===== config.mk =====
export PLATFORM = ihp-sg13g2
export DESIGN_NAME = uart_rx_flat
export DESIGN_NICKNAME = d
export VERILOG_FILES = /design/src/rtl/uart_rx_if.sv /design/src/rtl/uart_rx.sv /design/src/flat_wrapper.sv
export SDC_FILE = /design/constraint.sdc
export NUM_CORES = 1
export LEC_CHECK = 0
export ABC_AREA = 1
export BUFFER_PORTS_ARGS = -buffer_cell sg13g2_buf_2
export CAP_MARGIN = 5
export CORE_MARGIN = 20
export CORE_UTILIZATION = 50
export DETAILED_ROUTE_END_ITERATION = 10
export PLACE_DENSITY = 0.73
export SLEW_MARGIN = 25
export SYNTH_ARGS = -nofsm -noshare
export SYNTH_HDL_FRONTEND = slang
export SYNTH_SLANG_ARGS = --single-unit

===== constraint.sdc =====
create_clock -name clk -period 2.6 [get_ports clk]
set_clock_uncertainty 0.05 [all_clocks]
set_input_delay 0.65 -clock clk [delete_from_list [all_inputs] [get_ports clk]]
set_output_delay 0.65 -clock clk [all_outputs]
set_load 0.02 [all_outputs]

===== src/rtl/uart_rx_if.sv =====
// Serial-line and RX-FIFO-side signals of the UART receiver.
// The receiver is the master (it drives the FIFO write side); the environment is the slave.
interface uart_rx_if;
   logic        rx;
   logic [15:0] baud_divisor;
   logic [1:0]  i_parity_type;
   logic        i_fifo_full;
   logic [7:0]  rx_data;
   logic        o_fifo_wr_en;
   logic        o_parity_err;
   logic        o_frame_err;
   logic        o_overrun;
   logic        o_busy;

   modport master (
      input  rx, baud_divisor, i_parity_type, i_fifo_full,
      output rx_data, o_fifo_wr_en, o_parity_err, o_frame_err, o_overrun, o_busy
   );

   modport slave (
      output rx, baud_divisor, i_parity_type, i_fifo_full,
      input  rx_data, o_fifo_wr_en, o_parity_err, o_frame_err, o_overrun, o_busy
   );
endinterface


===== src/rtl/uart_rx.sv =====
// UART receiver: synchronises rx, samples each bit mid-period with a runtime baud
// divisor, checks parity/stop, and pushes completed bytes into the RX FIFO.
module uart_rx #(
   parameter int unsigned CLK_FREQ = 50000000
) (
   input logic     clk,
   input logic     rst_n,
   uart_rx_if.master bus
);

   if (CLK_FREQ == 0) begin : gBadClkFreq
      $error("uart_rx: CLK_FREQ must be nonzero");
   end

   typedef enum logic [2:0] {
      IDLE,
      START,
      DATA,
      PARITY,
      STOP,
      BREAK_WAIT
   } state_e;

   state_e      state_q, state_d;
   logic        rxMeta_q, rxSync_q;
   logic [15:0] clkCnt_q, clkCnt_d;
   logic [2:0]  bitCnt_q, bitCnt_d;
   logic [7:0]  shift_q, shift_d;
   logic        parErr_q, parErr_d;
   logic [7:0]  rxData_q, rxData_d;
   logic        wrEn_q, wrEn_d;
   logic        parityPulse_q, parityPulse_d;
   logic        framePulse_q, framePulse_d;
   logic        overrun_q, overrun_d;

   logic [15:0] halfCnt, fullCnt;
   logic        tick;
   logic        expParity;

   // START uses the half-bit count so every later sample lands mid-bit.
   assign halfCnt = (bus.baud_divisor >> 1) - 16'd1;
   assign fullCnt = bus.baud_divisor - 16'd1;
   assign tick    = (clkCnt_q == ((state_q == START) ? halfCnt : fullCnt));

   always_comb begin
      case (bus.i_parity_type)
         2'b01:   expParity = ^shift_q;
         2'b11:   expParity = ~^shift_q;
         2'b10:   expParity = 1'b1;
         default: expParity = rxSync_q;
      endcase
   end

   always_ff @(posedge clk) begin
      if (!rst_n) begin
         rxMeta_q      <= 1'b1;
         rxSync_q      <= 1'b1;
         state_q       <= IDLE;
         clkCnt_q      <= '0;
         bitCnt_q      <= '0;
         shift_q       <= '0;
         parErr_q      <= 1'b0;
         rxData_q      <= '0;
         wrEn_q        <= 1'b0;
         parityPulse_q <= 1'b0;
         framePulse_q  <= 1'b0;
         overrun_q     <= 1'b0;
      end else begin
         rxMeta_q      <= bus.rx;
         rxSync_q      <= rxMeta_q;
         state_q       <= state_d;
         clkCnt_q      <= clkCnt_d;
         bitCnt_q      <= bitCnt_d;
         shift_q       <= shift_d;
         parErr_q      <= parErr_d;
         rxData_q      <= rxData_d;
         wrEn_q        <= wrEn_d;
         parityPulse_q <= parityPulse_d;
         framePulse_q  <= framePulse_d;
         overrun_q     <= overrun_d;
      end
   end

   always_comb begin
      state_d       = state_q;
      bitCnt_d      = bitCnt_q;
      shift_d       = shift_q;
      parErr_d      = parErr_q;
      rxData_d      = rxData_q;
      wrEn_d        = 1'b0;
      parityPulse_d = 1'b0;
      framePulse_d  = 1'b0;
      overrun_d     = 1'b0;

      case (state_q)
         IDLE: begin
            if (!rxSync_q) state_d = START;
         end
         START: begin
            if (tick) begin
               if (rxSync_q) begin
                  state_d = IDLE;
               end else begin
                  state_d  = DATA;
                  bitCnt_d = 3'd0;
                  parErr_d = 1'b0;
               end
            end
         end
         DATA: begin
            if (tick) begin
               shift_d  = {rxSync_q, shift_q[7:1]};
               bitCnt_d = bitCnt_q + 3'd1;
               if (bitCnt_q == 3'd7) begin
                  state_d = (bus.i_parity_type != 2'b00) ? PARITY : STOP;
               end
            end
         end
         PARITY: begin
            if (tick) begin
               parErr_d = (rxSync_q != expParity);
               state_d  = STOP;
            end
         end
         STOP: begin
            if (tick) begin
               if (rxSync_q) begin
                  state_d       = IDLE;
                  parityPulse_d = parErr_q;
                  if (bus.i_fifo_full) begin
                     overrun_d = 1'b1;
                  end else begin
                     wrEn_d   = 1'b1;
                     rxData_d = shift_q;
                  end
               end else begin
                  framePulse_d = 1'b1;
                  state_d      = BREAK_WAIT;
               end
            end
         end
         BREAK_WAIT: begin
            if (rxSync_q) state_d = IDLE;
         end
         default: state_d = IDLE;
      endcase

      // Restart the bit timer on every state entry and after each sample point.
      clkCnt_d = ((state_d != state_q) || tick) ? 16'd0 : clkCnt_q + 16'd1;
   end

   assign bus.rx_data      = rxData_q;
   assign bus.o_fifo_wr_en = wrEn_q;
   assign bus.o_parity_err = parityPulse_q;
   assign bus.o_frame_err  = framePulse_q;
   assign bus.o_overrun    = overrun_q;
   assign bus.o_busy       = (state_q != IDLE);

endmodule


===== src/flat_wrapper.sv =====
// flat-port wrapper written by rule: the top's interface ports become plain ports
module uart_rx_flat 
#(
   parameter int unsigned CLK_FREQ = 50000000
)
  (clk, rst_n, bus_rx, bus_baud_divisor, bus_i_parity_type, bus_i_fifo_full, bus_rx_data, bus_o_fifo_wr_en, bus_o_parity_err, bus_o_frame_err, bus_o_overrun, bus_o_busy);
  uart_rx_if bus_i ();
  input logic clk;
  input logic rst_n;
  input wire logic [$bits(bus_i.rx)-1:0] bus_rx;
  input wire logic [$bits(bus_i.baud_divisor)-1:0] bus_baud_divisor;
  input wire logic [$bits(bus_i.i_parity_type)-1:0] bus_i_parity_type;
  input wire logic [$bits(bus_i.i_fifo_full)-1:0] bus_i_fifo_full;
  output wire logic [$bits(bus_i.rx_data)-1:0] bus_rx_data;
  output wire logic [$bits(bus_i.o_fifo_wr_en)-1:0] bus_o_fifo_wr_en;
  output wire logic [$bits(bus_i.o_parity_err)-1:0] bus_o_parity_err;
  output wire logic [$bits(bus_i.o_frame_err)-1:0] bus_o_frame_err;
  output wire logic [$bits(bus_i.o_overrun)-1:0] bus_o_overrun;
  output wire logic [$bits(bus_i.o_busy)-1:0] bus_o_busy;
  assign bus_i.rx = bus_rx;
  assign bus_i.baud_divisor = bus_baud_divisor;
  assign bus_i.i_parity_type = bus_i_parity_type;
  assign bus_i.i_fifo_full = bus_i_fifo_full;
  assign bus_rx_data = bus_i.rx_data;
  assign bus_o_fifo_wr_en = bus_i.o_fifo_wr_en;
  assign bus_o_parity_err = bus_i.o_parity_err;
  assign bus_o_frame_err = bus_i.o_frame_err;
  assign bus_o_overrun = bus_i.o_overrun;
  assign bus_o_busy = bus_i.o_busy;
  uart_rx #(.CLK_FREQ(CLK_FREQ)) u_core (.clk(clk), .rst_n(rst_n), .bus(bus_i));
endmodule

==> key figures, run 1 <==
Logic synthesis
  – Synth cell count leaders: 79 x nand2_1, 47 x inv_1, 45 x dfrbpq_1, 32 x nand3_1, 32 x o21ai_1
  – Syn Inst Count: 396
  – Syn_area_per_cell: 13.5 um^2
  – Synth Flop Type: dfrbpq_1
  – Count of state elements after synthesis: between 40 and 50
  – Ranking of synthesized cells by area: dfrbpq_1 41%, nand2_1 11%, xnor2_1 6.5%, nand3_1 5.4%, o21ai_1 5.4%
  – Most area-hungry cell type in the Yosys netlist: dfrbpq_1
  – Yosys cell types: 30
  – Mapped Area: 0.00535 mm^2
  – Register area share after synthesis: 41.2%
  – Yosys warning count: 1
  – Synth top area share: 41.2%
  – Cell with the most instances after synthesis: nand2_1

Floorplanning
  – Chip height: 143 um
  – Core footprint: 0.0101 mm^2
  – Std cell rows: 26
  – N_taps: 0
  – Die area: 0.0206 mm^2
  – Horiz. Die Dim: 143 um
  – Initial Util: 52.8%
  – Num ports: 35

Critical path
  – Arr. time, crit path: 2.75 ns
  – CP required: 2.66 ns
  – Worst R2R End: u_core.bus.rx_data[6]$_SDFFE_PN0P_
  – Worst Setup Path Type: in2reg
  – Reg2reg path depth: 30
  – Crit path max fanout: 8
  – Worst reg-to-reg setup slack: -0.03 ns
  – Reg2reg start: u_core.state_q[2]$_SDFF_PN0_
  – CP Launch Type: primary input
  – CP endpoint kind: register

Clock tree
  – Sink Count: 45
  – Clock transition at path regs: around 0.05 ns
  – CTS tree: done
  – H-tree levels: 3
  – Clk buf depth: 2
  – Root buffer cell: buf_4
  – CTS Buf Count: 9
  – CTS hold repair buffers: 0
  – Clock Latency Late Sink: around 0.23 ns

Layout
  – Share of layout cells above drive strength 1: 22.8%
  – Antenna cells: 0
  – Layout Nets: 590
  – Filler instances: approximately 530
  – Synthesis-to-finish area growth: 32.8%

Power and ir drop
  – Total design power: between 1 and 1.5 mW
  – LEAKAGE: about 220 nW
  – Pwr Density: just under 200 mW/mm^2
  – Peak VDD IR: 2.73 mV

Run
  – Max Cap Viol: 0

Drt
  – DR iter-0 viols: 151
  – Metal2 Routed Length: 5820 um
  – DR vias/cell: 5.09
  – Pre-antenna DRT Iters: 4
  – Metal4 wire length: 247 um
  – WL final: ~10000 um
  – Top Metal Used: Metal4
  – Via Count: 2,899
  – Routed WL per cell: 17.2 um
  – Final ANT Viol Nets: 0
  – WL Metal3: 3710 um
  – Post-route DRC: 0

STA
  – Relative slew margins: 85.6%
  – Setup_tns: -2.17 ns
  – RSZ-0062 raised after global routing: yes
  – Tcrit/Tclk final: 104%
  – Max-fanout violation count: 0
  – Final Hold Viols: 0
  – Fin crit period: 2.70 ns
  – Smallest hold slack: 0.220 ns
  – Tightest Pin Transition: 0.362 ns
  – Fmax: 371 MHz
  – Fin. max-slew vios: 0
  – Worst setup margin: -0.0982 ns
  – Final setup fails: 35

Status
  – Status: finished with violations
  – Failing checks: setup timing

GRT
  – Initial antenna violation count: 0
  – Largest net degree at the start of global routing: 9
  – Global-route wire length before repair: 15,700 um
  – Number of global-route vias before repair: approximately 2,900
  – Total gr overflow: 0
  – Total track usage: roughly 6.6%

Hold path
  – Worst hold path class: reg2reg
  – Min-delay src: u_core.rxMeta_q$_SDFF_PN1_
  – Hold worst-path end: u_core.rxSync_q$_SDFF_PN1_
  – Hold Path Depth: 1

Placement
  – I/O Buffers: 34
  – Final RePlAce weighted congestion: about 0.47
  – Pre-CTS WS: -0.334 ns
  – DP HPWL: 7370 um
## registers in the layout (all words and copies together) (netlist names), 3 cells and up
signal	count
u_core.shift_q	8
u_core.state_q	3
u_core.bitCnt_q	3
u_core.bus.rx_data	8
u_core.clkCnt_q	16
## critical path: stages
cell	delay (ns)
buf_16	0.06
inv_8	0.02
nand3_1	0.12
nand2_2	0.06
nand2_2	0.06
nor3_2	0.10
nand4_1	0.11
buf_2	0.11
nor3_2	0.10
nand3_1	0.12
nor2_2	0.10
nand3_1	0.15
buf_1	0.11
buf_1	0.07
nand4_1	0.05
nand2_2	0.07
buf_1	0.10
nand4_1	0.06
nand3_1	0.15
nand3_1	0.10
nand2_2	0.11
buf_8	0.12
nor3_2	0.06
## where the power goes
part           internal [mW]  switching, mW
sequential             0.939        0.00472
combinational         0.0769         0.0956
clock                  0.131          0.156
## layout make-up
class                      count  area, um^2  area share [%]
clock buffer                   9         131            1.84
clock inverter                 3        16.3           0.230
inverter                      52         339            4.77
multi-input combinational    288        2870            40.4
sequential                    45        2210            31.1
tie                           45         327            4.59
timing repair buffer         127        1220            17.1
## worst max path at each step
stage	from	endpoint	slack, ns	depth (start not counted)
global route	u_core.state_q[2]$_SDFF_PN0_	u_core.bus.rx_data[6]$_SDFFE_PN0P_	-0.33	28
detailed placement	bus_baud_divisor[1]	u_core.bus.rx_data[0]$_SDFFE_PN0P_	-0.33	25
floorplan	bus_baud_divisor[3]	u_core.clkCnt_q[8]$_SDFF_PP0_	-0.13	20
global placement	bus_baud_divisor[1]	u_core.clkCnt_q[15]$_SDFF_PP0_	-0.24	21
CTS	bus_baud_divisor[2]	u_core.bus.rx_data[0]$_SDFFE_PN0P_	-0.04	22
finish	bus_baud_divisor[2]	u_core.clkCnt_q[11]$_SDFF_PP0_	-0.1	23
## cells by family (layout without fill, tap and decap cells)
logic type             Yosys count  after routing  synth area share, %
buffers and inverters           62            191                 8.10
AO/OA/AOI/OAI                   64             64                 11.0
XOR/XNOR                        28             28                 7.59
AND/OR/NAND/NOR                196            196                 32.0
flip-flops                      45             45                 41.2
other                            1             45                0.136
## cells in the final DEF (no fill, tap or decap), types with 2 or more instances in the layout
cell | Yosys | final
nor2_2 | 2 | 6
buf_4 | 2 | 12
or2_1 | 2 | 2
xor2_1 | 4 | 4
buf_2 | 1 | 45
nand4_1 | 10 | 10
nand2b_1 | 12 | 12
inv_2 | 4 | 4
nand2_2 | 2 | 15
nand2_1 | 79 | 66
inv_8 | 0 | 3
buf_1 | 4 | 70
o21ai_1 | 32 | 32
buf_8 | 3 | 7
inv_4 | 1 | 2
nor2_1 | 25 | 21
nand3_1 | 32 | 32
dfrbpq_2 | 0 | 3
a21oi_2 | 1 | 9
nor2b_2 | 2 | 2
nor3_1 | 12 | 4
tiehi | 1 | 45
a21oi_1 | 29 | 21
nor2b_1 | 3 | 3
and2_1 | 2 | 2
inv_1 | 47 | 46
dfrbpq_1 | 45 | 42
buf_16 | 0 | 2
nor3_2 | 12 | 20
xnor2_1 | 24 | 24
## repair_timing
action,4_1_cts,5_1_grt
pin swaps,22,15
gates cloned,0,0
setup buffers,14,15
endpoints found under the setup margin,25,43
resized for setup,22,25
## through the flow
step	instances	utilization [%]	cell area, um^2
2_1_floorplan	440	-	5750
3_3_place_gp	528	63.8	6480
3_5_place_dp	528	63.8	6480
4_1_cts	554	67.7	6860
5_1_grt	569	70.1	7110
6_report	569	70.1	7110
## metal layers
layer	up-vias	GRT usage, %
Metal2	1215	17.7
Metal3	58	9.69
Metal1	1626	-
Metal4	0	0
Metal5	-	0
No activity file was read; power rests on OpenSTA's default activity.
==> inputs of run 2 (changes only) <==
REMOVE_ABC_BUFFERS = 1   (was default)
==> key figures, run 2 (synthesis gave the netlist of run 1 again) <==
Status
  – Status: finished with violations (unchanged)
  – Failing checks: setup timing (unchanged)

Layout
  – Antenna cells: 0 (unchanged)
  – Synthesis-to-finish area growth: 30.8% (was 32.8%)
  – Final instance area: 0.00701 mm^2 (was 0.00711 mm^2)
  – Max reg flops: 16 (unchanged)
  – Leading cell type in the layout, fill and taps excluded: nand2_1 (was buf_1)
  – Most flop-heavy register: u_core.clkCnt_q (unchanged)
  – Commonest non-fill, non-tap cells in the layout: 63 x nand2_1, 58 x buf_1, 45 x inv_1, 45 x tiehi, 44 x dfrbpq_1 (was 70 x buf_1, 66 x nand2_1, 46 x inv_1, 45 x buf_2, 45 x tiehi)
  – Fin util: 69.1% (was 70.1%)
  – Layout Nets: 579 (was 590)
  – Share of layout cells above drive strength 1: 22.4% (was 22.8%)
  – Filler instances: 530 (was 532)

Clock tree
  – Clk buf depth: 2 (unchanged)
  – Sink Count: 45 (unchanged)
  – CTS tree: done (unchanged)
  – Clock Latency Late Sink: 0.23 ns (about the same)
  – H-tree levels: 3 (unchanged)
  – CTS Buf Count: 9 (unchanged)
  – Clock transition at path regs: 0.05 ns (about the same)
  – Root buffer cell: buf_4 (unchanged)
  – CTS hold repair buffers: 0 (unchanged)

Power and ir drop
  – Sequential share of power: 67.3% (about the same)
  – Peak VDD IR: 2.74 mV (was 2.73 mV)
  – Logic pwr share: 12.2% (was 12.3%)
  – Sw power: 0.258 mW (was 0.256 mW)
  – LEAKAGE: 231 nW (was 222 nW)
  – Pwr Density: 200 mW/mm^2 (was 197 mW/mm^2)
  – Sw frac: 18.4% (was 18.2%)
  – Total design power: 1.40 mW (about the same)
  – Internal power: 1.14 mW (was 1.15 mW)
  – Clk network pwr share: 20.5% (was 20.4%)

Critical path
  – WP buf/inv: 12 (was 7)
  – Worst Setup Path Type: in2reg (unchanged)
  – Worst setup startpoint: bus_baud_divisor[2] (unchanged)
  – WP depth: 31 (was 23)
  – Worst reg-to-reg setup slack: -0.06 ns (was -0.03 ns)
  – Critical Path Max Stage Delay: 0.13 ns (was 0.15 ns)
  – CP max stage cell: nand2_2 (was nand3_1)
  – Reg2reg path depth: 22 (was 30)
  – Worst R2R End: u_core.shift_q[1]$_SDFFE_PN0P_ (was u_core.bus.rx_data[6]$_SDFFE_PN0P_)
  – CP endpoint kind: register (unchanged)
  – CP required: 2.66 ns (about the same)
  – CP Launch Type: primary input (unchanged)
  – Arr. time, crit path: 2.75 ns (about the same)
  – Crit path max fanout: 8 (unchanged)
  – Reg2reg start: u_core.state_q[2]$_SDFF_PN0_ (unchanged)
  – Top delay family on crit path: simple AND/OR/NAND/NOR gates (unchanged)
  – Worst setup endpoint: u_core.shift_q[1]$_SDFFE_PN0P_ (was u_core.clkCnt_q[11]$_SDFF_PP0_)

GRT
  – Largest net degree at the start of global routing: 9 (unchanged)
  – Initial antenna violation count: 0 (unchanged)
  – Total gr overflow: 0 (unchanged)
  – Total track usage: 6.77% (was 6.61%)
  – Global-route wire length before repair: 16,000 um (was 15,700 um)
  – Number of global-route vias before repair: 2,828 (was 2,883)

STA
  – RSZ-0062 raised after global routing: yes (unchanged)
  – Final setup fails: 36 (was 35)
  – Worst setup margin: -0.0955 ns (was -0.0982 ns)
  – Fmax: 371 MHz (about the same)
  – Tcrit/Tclk final: 104% (about the same)
  – Relative slew margins: 88.7% (was 85.6%)
  – Tightest Pin Transition: 0.283 ns (was 0.362 ns)
  – Fin crit period: 2.70 ns (about the same)
  – Max-fanout violation count: 0 (unchanged)
  – Final Hold Viols: 0 (unchanged)
  – Fin. max-slew vios: 0 (unchanged)
  – Setup_tns: -2.34 ns (was -2.17 ns)

Floorplanning
  – Initial Util: 52.8% (unchanged)
  – Core footprint: 0.0101 mm^2 (unchanged)
  – Horiz. Die Dim: 143 um (unchanged)
  – Die area: 0.0206 mm^2 (unchanged)
  – N_taps: 0 (unchanged)
  – Std cell rows: 26 (unchanged)
  – Chip height: 143 um (unchanged)
  – Num ports: 35 (unchanged)

Drt
  – WL Metal3: 3950 um (was 3710 um)
  – Metal2 Routed Length: 5750 um (was 5820 um)
  – Metal4 wire length: 609 um (was 247 um)
  – Pre-antenna DRT Iters: 5 (was 4)
  – Routed WL per cell: 18.5 um (was 17.2 um)
  – Post-route DRC: 0 (unchanged)
  – Via Count: 2,870 (was 2,899)
  – DR vias/cell: 5.14 (was 5.09)
  – Final ANT Viol Nets: 0 (unchanged)
  – WL final: 10,300 um (was 9780 um)
  – DR iter-0 viols: 190 (was 151)

Placement
  – Final RePlAce weighted congestion: 0.481 (was 0.468)
  – I/O Buffers: 34 (unchanged)
  – DP Area: 0.00638 mm^2 (was 0.00648 mm^2)
  – DP HPWL: 7720 um (was 7370 um)

Hold path
  – Min-delay src: u_core.rxMeta_q$_SDFF_PN1_ (unchanged)
  – Worst hold path class: reg2reg (unchanged)

Run
  – Max Cap Viol: 0 (unchanged)
==> run 2: cell count changes in the layout (fill, tap and decap cells not counted), moves of 3 or more <==
cell	change
a21oi_1	+5
a21oi_2	-5
buf_1	-12
buf_2	-3
buf_8	+4
nand2_1	-3
nand2_2	+3
==> run 2: how the worst min path moves through the flow <==
stage                                            end  slack, ns  cells after the start
after floorplan           u_core.rxSync_q$_SDFF_PN1_       0.20                      1
after global placement    u_core.rxSync_q$_SDFF_PN1_       0.21                      1
after detailed placement  u_core.rxSync_q$_SDFF_PN1_       0.21                      1
after CTS                 u_core.rxSync_q$_SDFF_PN1_       0.22                      1
final                     u_core.rxSync_q$_SDFF_PN1_       0.22                      1
after global routing      u_core.rxSync_q$_SDFF_PN1_       0.23                      1
==> run 2: power groups by stage <==
stage | logic (mW) | clock network (mW) | registers [mW]
after global placement | 0.138 | 0 | 0.955
after detailed placement | 0.143 | 0 | 0.956
after global routing | 0.191 | 0.320 | 0.943
final | 0.171 | 0.288 | 0.944
after floorplan | 0.0875 | 0 | 0.955
after CTS | 0.158 | 0.298 | 0.943
==> run 2: cell type report <==
type                       count  area, um^2  area share, %
sequential                    45        2210           31.5
timing repair buffer         116        1160           16.6
clock inverter                 3        16.3          0.233
clock buffer                   9         131           1.86
inverter                      52         323           4.61
tie                           45         327           4.66
multi-input combinational    288        2840           40.5
==> run 2: timing repair <==
| action | CTS | global route |
|---|---|---|
| resized for setup | 31 | 28 |
| endpoints found under the setup margin | 39 | 43 |
| pin swaps | 17 | 22 |
| setup buffers | 10 | 12 |
==> run 2: routing by layer <==
metal | track usage [%] | part of all wire (%) | vias up
Metal3 | 10.4 | 38 | 79
Metal1 | - | - | 1595
Metal4 | 0.0690 | 5.9 | 0
Metal5 | 0 | 0 | -
Metal2 | 17.5 | 56 | 1196
==> run 2: stage by stage <==
| stage | worst slack (ns) | hold WS [ns] | std cells |
|---|---|---|---|
| after global routing | -0.338 | 0.234 | 558 |
| after global placement | -0.294 | 0.207 | 527 |
| final | -0.0955 | 0.218 | 558 |
| after detailed placement | -0.410 | 0.212 | 527 |
| after floorplan | -0.519 | 0.202 | 430 |
| after CTS | -0.0962 | 0.219 | 549 |
==> inputs of run 3 (changes only) <==
==> constraint.sdc (replaced) <==
create_clock -name clk -period 2.6 [get_ports clk]
set_clock_uncertainty 0.05 [all_clocks]
set_input_delay 0.39 -clock clk [delete_from_list [all_inputs] [get_ports clk]]
set_output_delay 0.39 -clock clk [all_outputs]
set_load 0.02 [all_outputs]
==> key figures, run 3 (synthesis gave the netlist of run 1 again) <==
Status
  – Status: finished with violations (unchanged)
  – Failing checks: setup timing (unchanged)

Layout
  – Synthesis-to-finish area growth: 27.4% (was 30.8%)
  – Final instance area: 0.00682 mm^2 (was 0.00701 mm^2)
  – Antenna cells: 0 (unchanged)
  – Post-route insts no fill: 548 (was 558)
  – Most flop-heavy register: u_core.clkCnt_q (unchanged)
  – Max reg flops: 16 (unchanged)
  – Leading cell type in the layout, fill and taps excluded: nand2_1 (unchanged)
  – Layout Nets: 569 (was 579)
  – Commonest non-fill, non-tap cells in the layout: 61 x nand2_1, 53 x buf_1, 49 x inv_1, 45 x tiehi (was 63 x nand2_1, 58 x buf_1, 45 x inv_1, 45 x tiehi, 44 x dfrbpq_1)
  – Filler instances: 512 (was 530)
  – Multi-input gate area: 0.00284 mm^2 (about the same)
  – Register Area: 0.00221 mm^2 (about the same)
  – Share of layout cells above drive strength 1: 21.9% (was 22.4%)

GRT
  – Total track usage: 6.99% (was 6.77%)
  – Total gr overflow: 0 (unchanged)
  – Global-route wire length before repair: 16,600 um (was 16,000 um)
  – Largest net degree at the start of global routing: 9 (unchanged)
  – Initial antenna violation count: 0 (unchanged)
  – Number of global-route vias before repair: 2,931 (was 2,828)

STA
  – Fmax: 378 MHz (was 371 MHz)
  – Tightest Pin Transition: 0.290 ns (was 0.283 ns)
  – Worst setup margin: -0.0469 ns (was -0.0955 ns)
  – Fin. max-slew vios: 0 (unchanged)
  – Fin crit period: 2.65 ns (was 2.70 ns)
  – Final Hold Viols: 0 (unchanged)
  – Final setup fails: 34 (was 36)
  – RSZ-0062 raised after global routing: yes (unchanged)
  – Tcrit/Tclk final: 102% (was 104%)
  – Max-fanout violation count: 0 (unchanged)
  – Relative slew margins: 88.4% (was 88.7%)

Placement
  – Final RePlAce weighted congestion: 0.480 (was 0.481)
  – Placed Cells: 503 (was 527)
  – DP Area: 0.00617 mm^2 (was 0.00638 mm^2)
  – I/O Buffers: 34 (unchanged)
  – Pre-CTS WS: -0.236 ns (was -0.410 ns)
  – DP HPWL: 7650 um (was 7720 um)

Critical path
  – Crit path max fanout: 6 (was 8)
  – Critical Path Max Stage Delay: 0.19 ns (was 0.13 ns)
  – WP depth: 22 (was 31)
  – Reg2reg start: u_core.state_q[2]$_SDFF_PN0_ (unchanged)
  – Arr. time, crit path: 2.71 ns (was 2.75 ns)
  – Cell chain of the critical path: buf_4 > nor2_2 > nand3_1 > nand2_2 > nand2_2 > nor3_2 > nand4_1 > nor3_2 > nand3_1 > nor2_2 > nand3_1 > a21oi_1 > nand2_1 > nand2_2 > nand3_1 > buf_2 > inv_2 > buf_1 > nand2_2 > buf_8 > o21ai_1 > a21oi_1
  – CP Launch Type: register (was primary input)
  – Worst reg-to-reg setup slack: -0.05 ns (was -0.06 ns)
  – Worst Setup Path Type: reg2reg (was in2reg)
  – CP max stage cell: dfrbpq_2 (was nand2_2)
  – CP required: 2.66 ns (about the same)
  – WP buf/inv: 5 (was 12)
  – Worst R2R End: u_core.shift_q[3]$_SDFFE_PN0P_ (was u_core.shift_q[1]$_SDFFE_PN0P_)
  – Reg2reg path depth: 22 (unchanged)
  – CP endpoint kind: register (unchanged)
  – Top delay family on crit path: simple AND/OR/NAND/NOR gates (unchanged)

Drt
  – Pre-antenna DRT Iters: 4 (was 5)
  – Final ANT Viol Nets: 0 (unchanged)
  – Routed WL per cell: 18.5 um (about the same)
  – Post-route DRC: 0 (unchanged)
  – DR vias/cell: 5.36 (was 5.14)
  – DR iter-0 viols: 193 (was 190)
  – WL final: 10,200 um (was 10,300 um)
  – Via Count: 2,936 (was 2,870)

Clock tree
  – CTS tree: done (unchanged)
  – Clock Latency Late Sink: 0.23 ns (about the same)
  – CTS hold repair buffers: 0 (unchanged)
  – Sink Count: 45 (unchanged)
  – Root buffer cell: buf_4 (unchanged)
  – CTS Buf Count: 9 (unchanged)
  – H-tree levels: 3 (unchanged)
  – Clk buf depth: 2 (unchanged)
  – Clock transition at path regs: 0.04 ns (was 0.05 ns)

Power and ir drop
  – Internal power: 1.14 mW (about the same)
  – Clk network pwr share: 20.8% (was 20.5%)
  – Logic pwr share: 11.5% (was 12.2%)
  – Sw power: 0.258 mW (about the same)
  – Peak VDD IR: 4.48 mV (was 2.74 mV)
  – Pwr Density: 204 mW/mm^2 (was 200 mW/mm^2)
  – Total design power: 1.39 mW (was 1.40 mW)
  – Sw frac: 18.5% (was 18.4%)
  – Sequential share of power: 67.7% (was 67.3%)
  – LEAKAGE: 245 nW (was 231 nW)

Floorplanning
  – Die area: 0.0206 mm^2 (unchanged)
  – N_taps: 0 (unchanged)
  – Initial Util: 52.8% (unchanged)
  – Horiz. Die Dim: 143 um (unchanged)
  – Core footprint: 0.0101 mm^2 (unchanged)
  – Chip height: 143 um (unchanged)
  – Std cell rows: 26 (unchanged)
  – Num ports: 35 (unchanged)

Hold path
  – Min-delay src: u_core.rxMeta_q$_SDFF_PN1_ (unchanged)
  – Worst hold path class: reg2reg (unchanged)
  – Hold worst-path end: u_core.rxSync_q$_SDFF_PN1_ (unchanged)
  – Hold Path Depth: 1 (unchanged)

Run
  – Max Cap Viol: 0 (unchanged)
==> run 3: worst max path at each step <==
stage | end | slack [ns] | from
2_1_floorplan | u_core.clkCnt_q[0]$_SDFF_PP0_ | -0.52 | u_core.state_q[0]$_SDFF_PN0_
3_3_place_gp | u_core.clkCnt_q[3]$_SDFF_PP0_ | -0.1 | bus_baud_divisor[2]
3_5_place_dp | u_core.clkCnt_q[3]$_SDFF_PP0_ | -0.24 | bus_baud_divisor[2]
4_1_cts | u_core.bus.rx_data[4]$_SDFFE_PN0P_ | -0.05 | u_core.state_q[1]$_SDFF_PN0_
5_1_grt | u_core.bus.rx_data[4]$_SDFFE_PN0P_ | -0.27 | u_core.state_q[2]$_SDFF_PN0_
6_report | u_core.shift_q[3]$_SDFFE_PN0P_ | -0.05 | u_core.state_q[2]$_SDFF_PN0_
==> run 3: through the flow <==
stage	setup TNS, ns	hold WS (ns)	util (%)
2_1_floorplan	-17.09	0.202	-
3_5_place_dp	-5.40	0.212	60.9
4_1_cts	-0.563	0.220	65.6
5_1_grt	-9.67	0.212	67.3
3_3_place_gp	-1.11	0.210	60.9
6_report	-0.708	0.223	67.3
==> run 3: per-layer routing <==
layer	routed length, um	vias to the layer above	global-route usage, %	share of wire (%)
Metal5	0	-	0	0
Metal4	480	0	0	4.7
Metal3	3960	85	10.1	39
Metal2	5710	1268	18.9	56
Metal1	-	1583	-	-
==> run 3: power by group through the flow <==
stage	Combinational (mW)	Sequential, mW	Clock [mW]
after floorplan	0.0875	0.955	0
after global placement	0.129	0.956	0
after detailed placement	0.133	0.956	0
after CTS	0.151	0.944	0.298
after global routing	0.179	0.943	0.322
final	0.161	0.944	0.290
==> run 3: layout make-up <==
| type | instances | area share (%) |
|---|---|---|
| clock buffers | 9 | 1.91 |
| inverters | 52 | 4.41 |
| repair buffers | 106 | 14.6 |
| tie cells | 45 | 4.79 |
| clock inverters | 3 | 0.239 |
| multi-input cells | 288 | 41.6 |
| flip-flops and latches | 45 | 32.4 |
==> run 3: repair_timing <==
action	CTS	global route
endpoints found under the setup margin	33	43
pin swaps	14	16
setup buffers	23	10
resized for setup	30	24
==> run 3: worst register-to-register path, stage delays in order (launching register included) <==
cell and delay [ns]:
dfrbpq_2 0.19, buf_4 0.07, nor2_2 0.10, nand3_1 0.13, nand2_2 0.07, nand2_2 0.07
nor3_2 0.12, nand4_1 0.17, nor3_2 0.12, nand3_1 0.13, nor2_2 0.11, nand3_1 0.17
a21oi_1 0.11, nand2_1 0.08, nand2_2 0.05, nand3_1 0.15, buf_2 0.12, inv_2 0.04
buf_1 0.08, nand2_2 0.15, buf_8 0.13, o21ai_1 0.09, a21oi_1 0.05
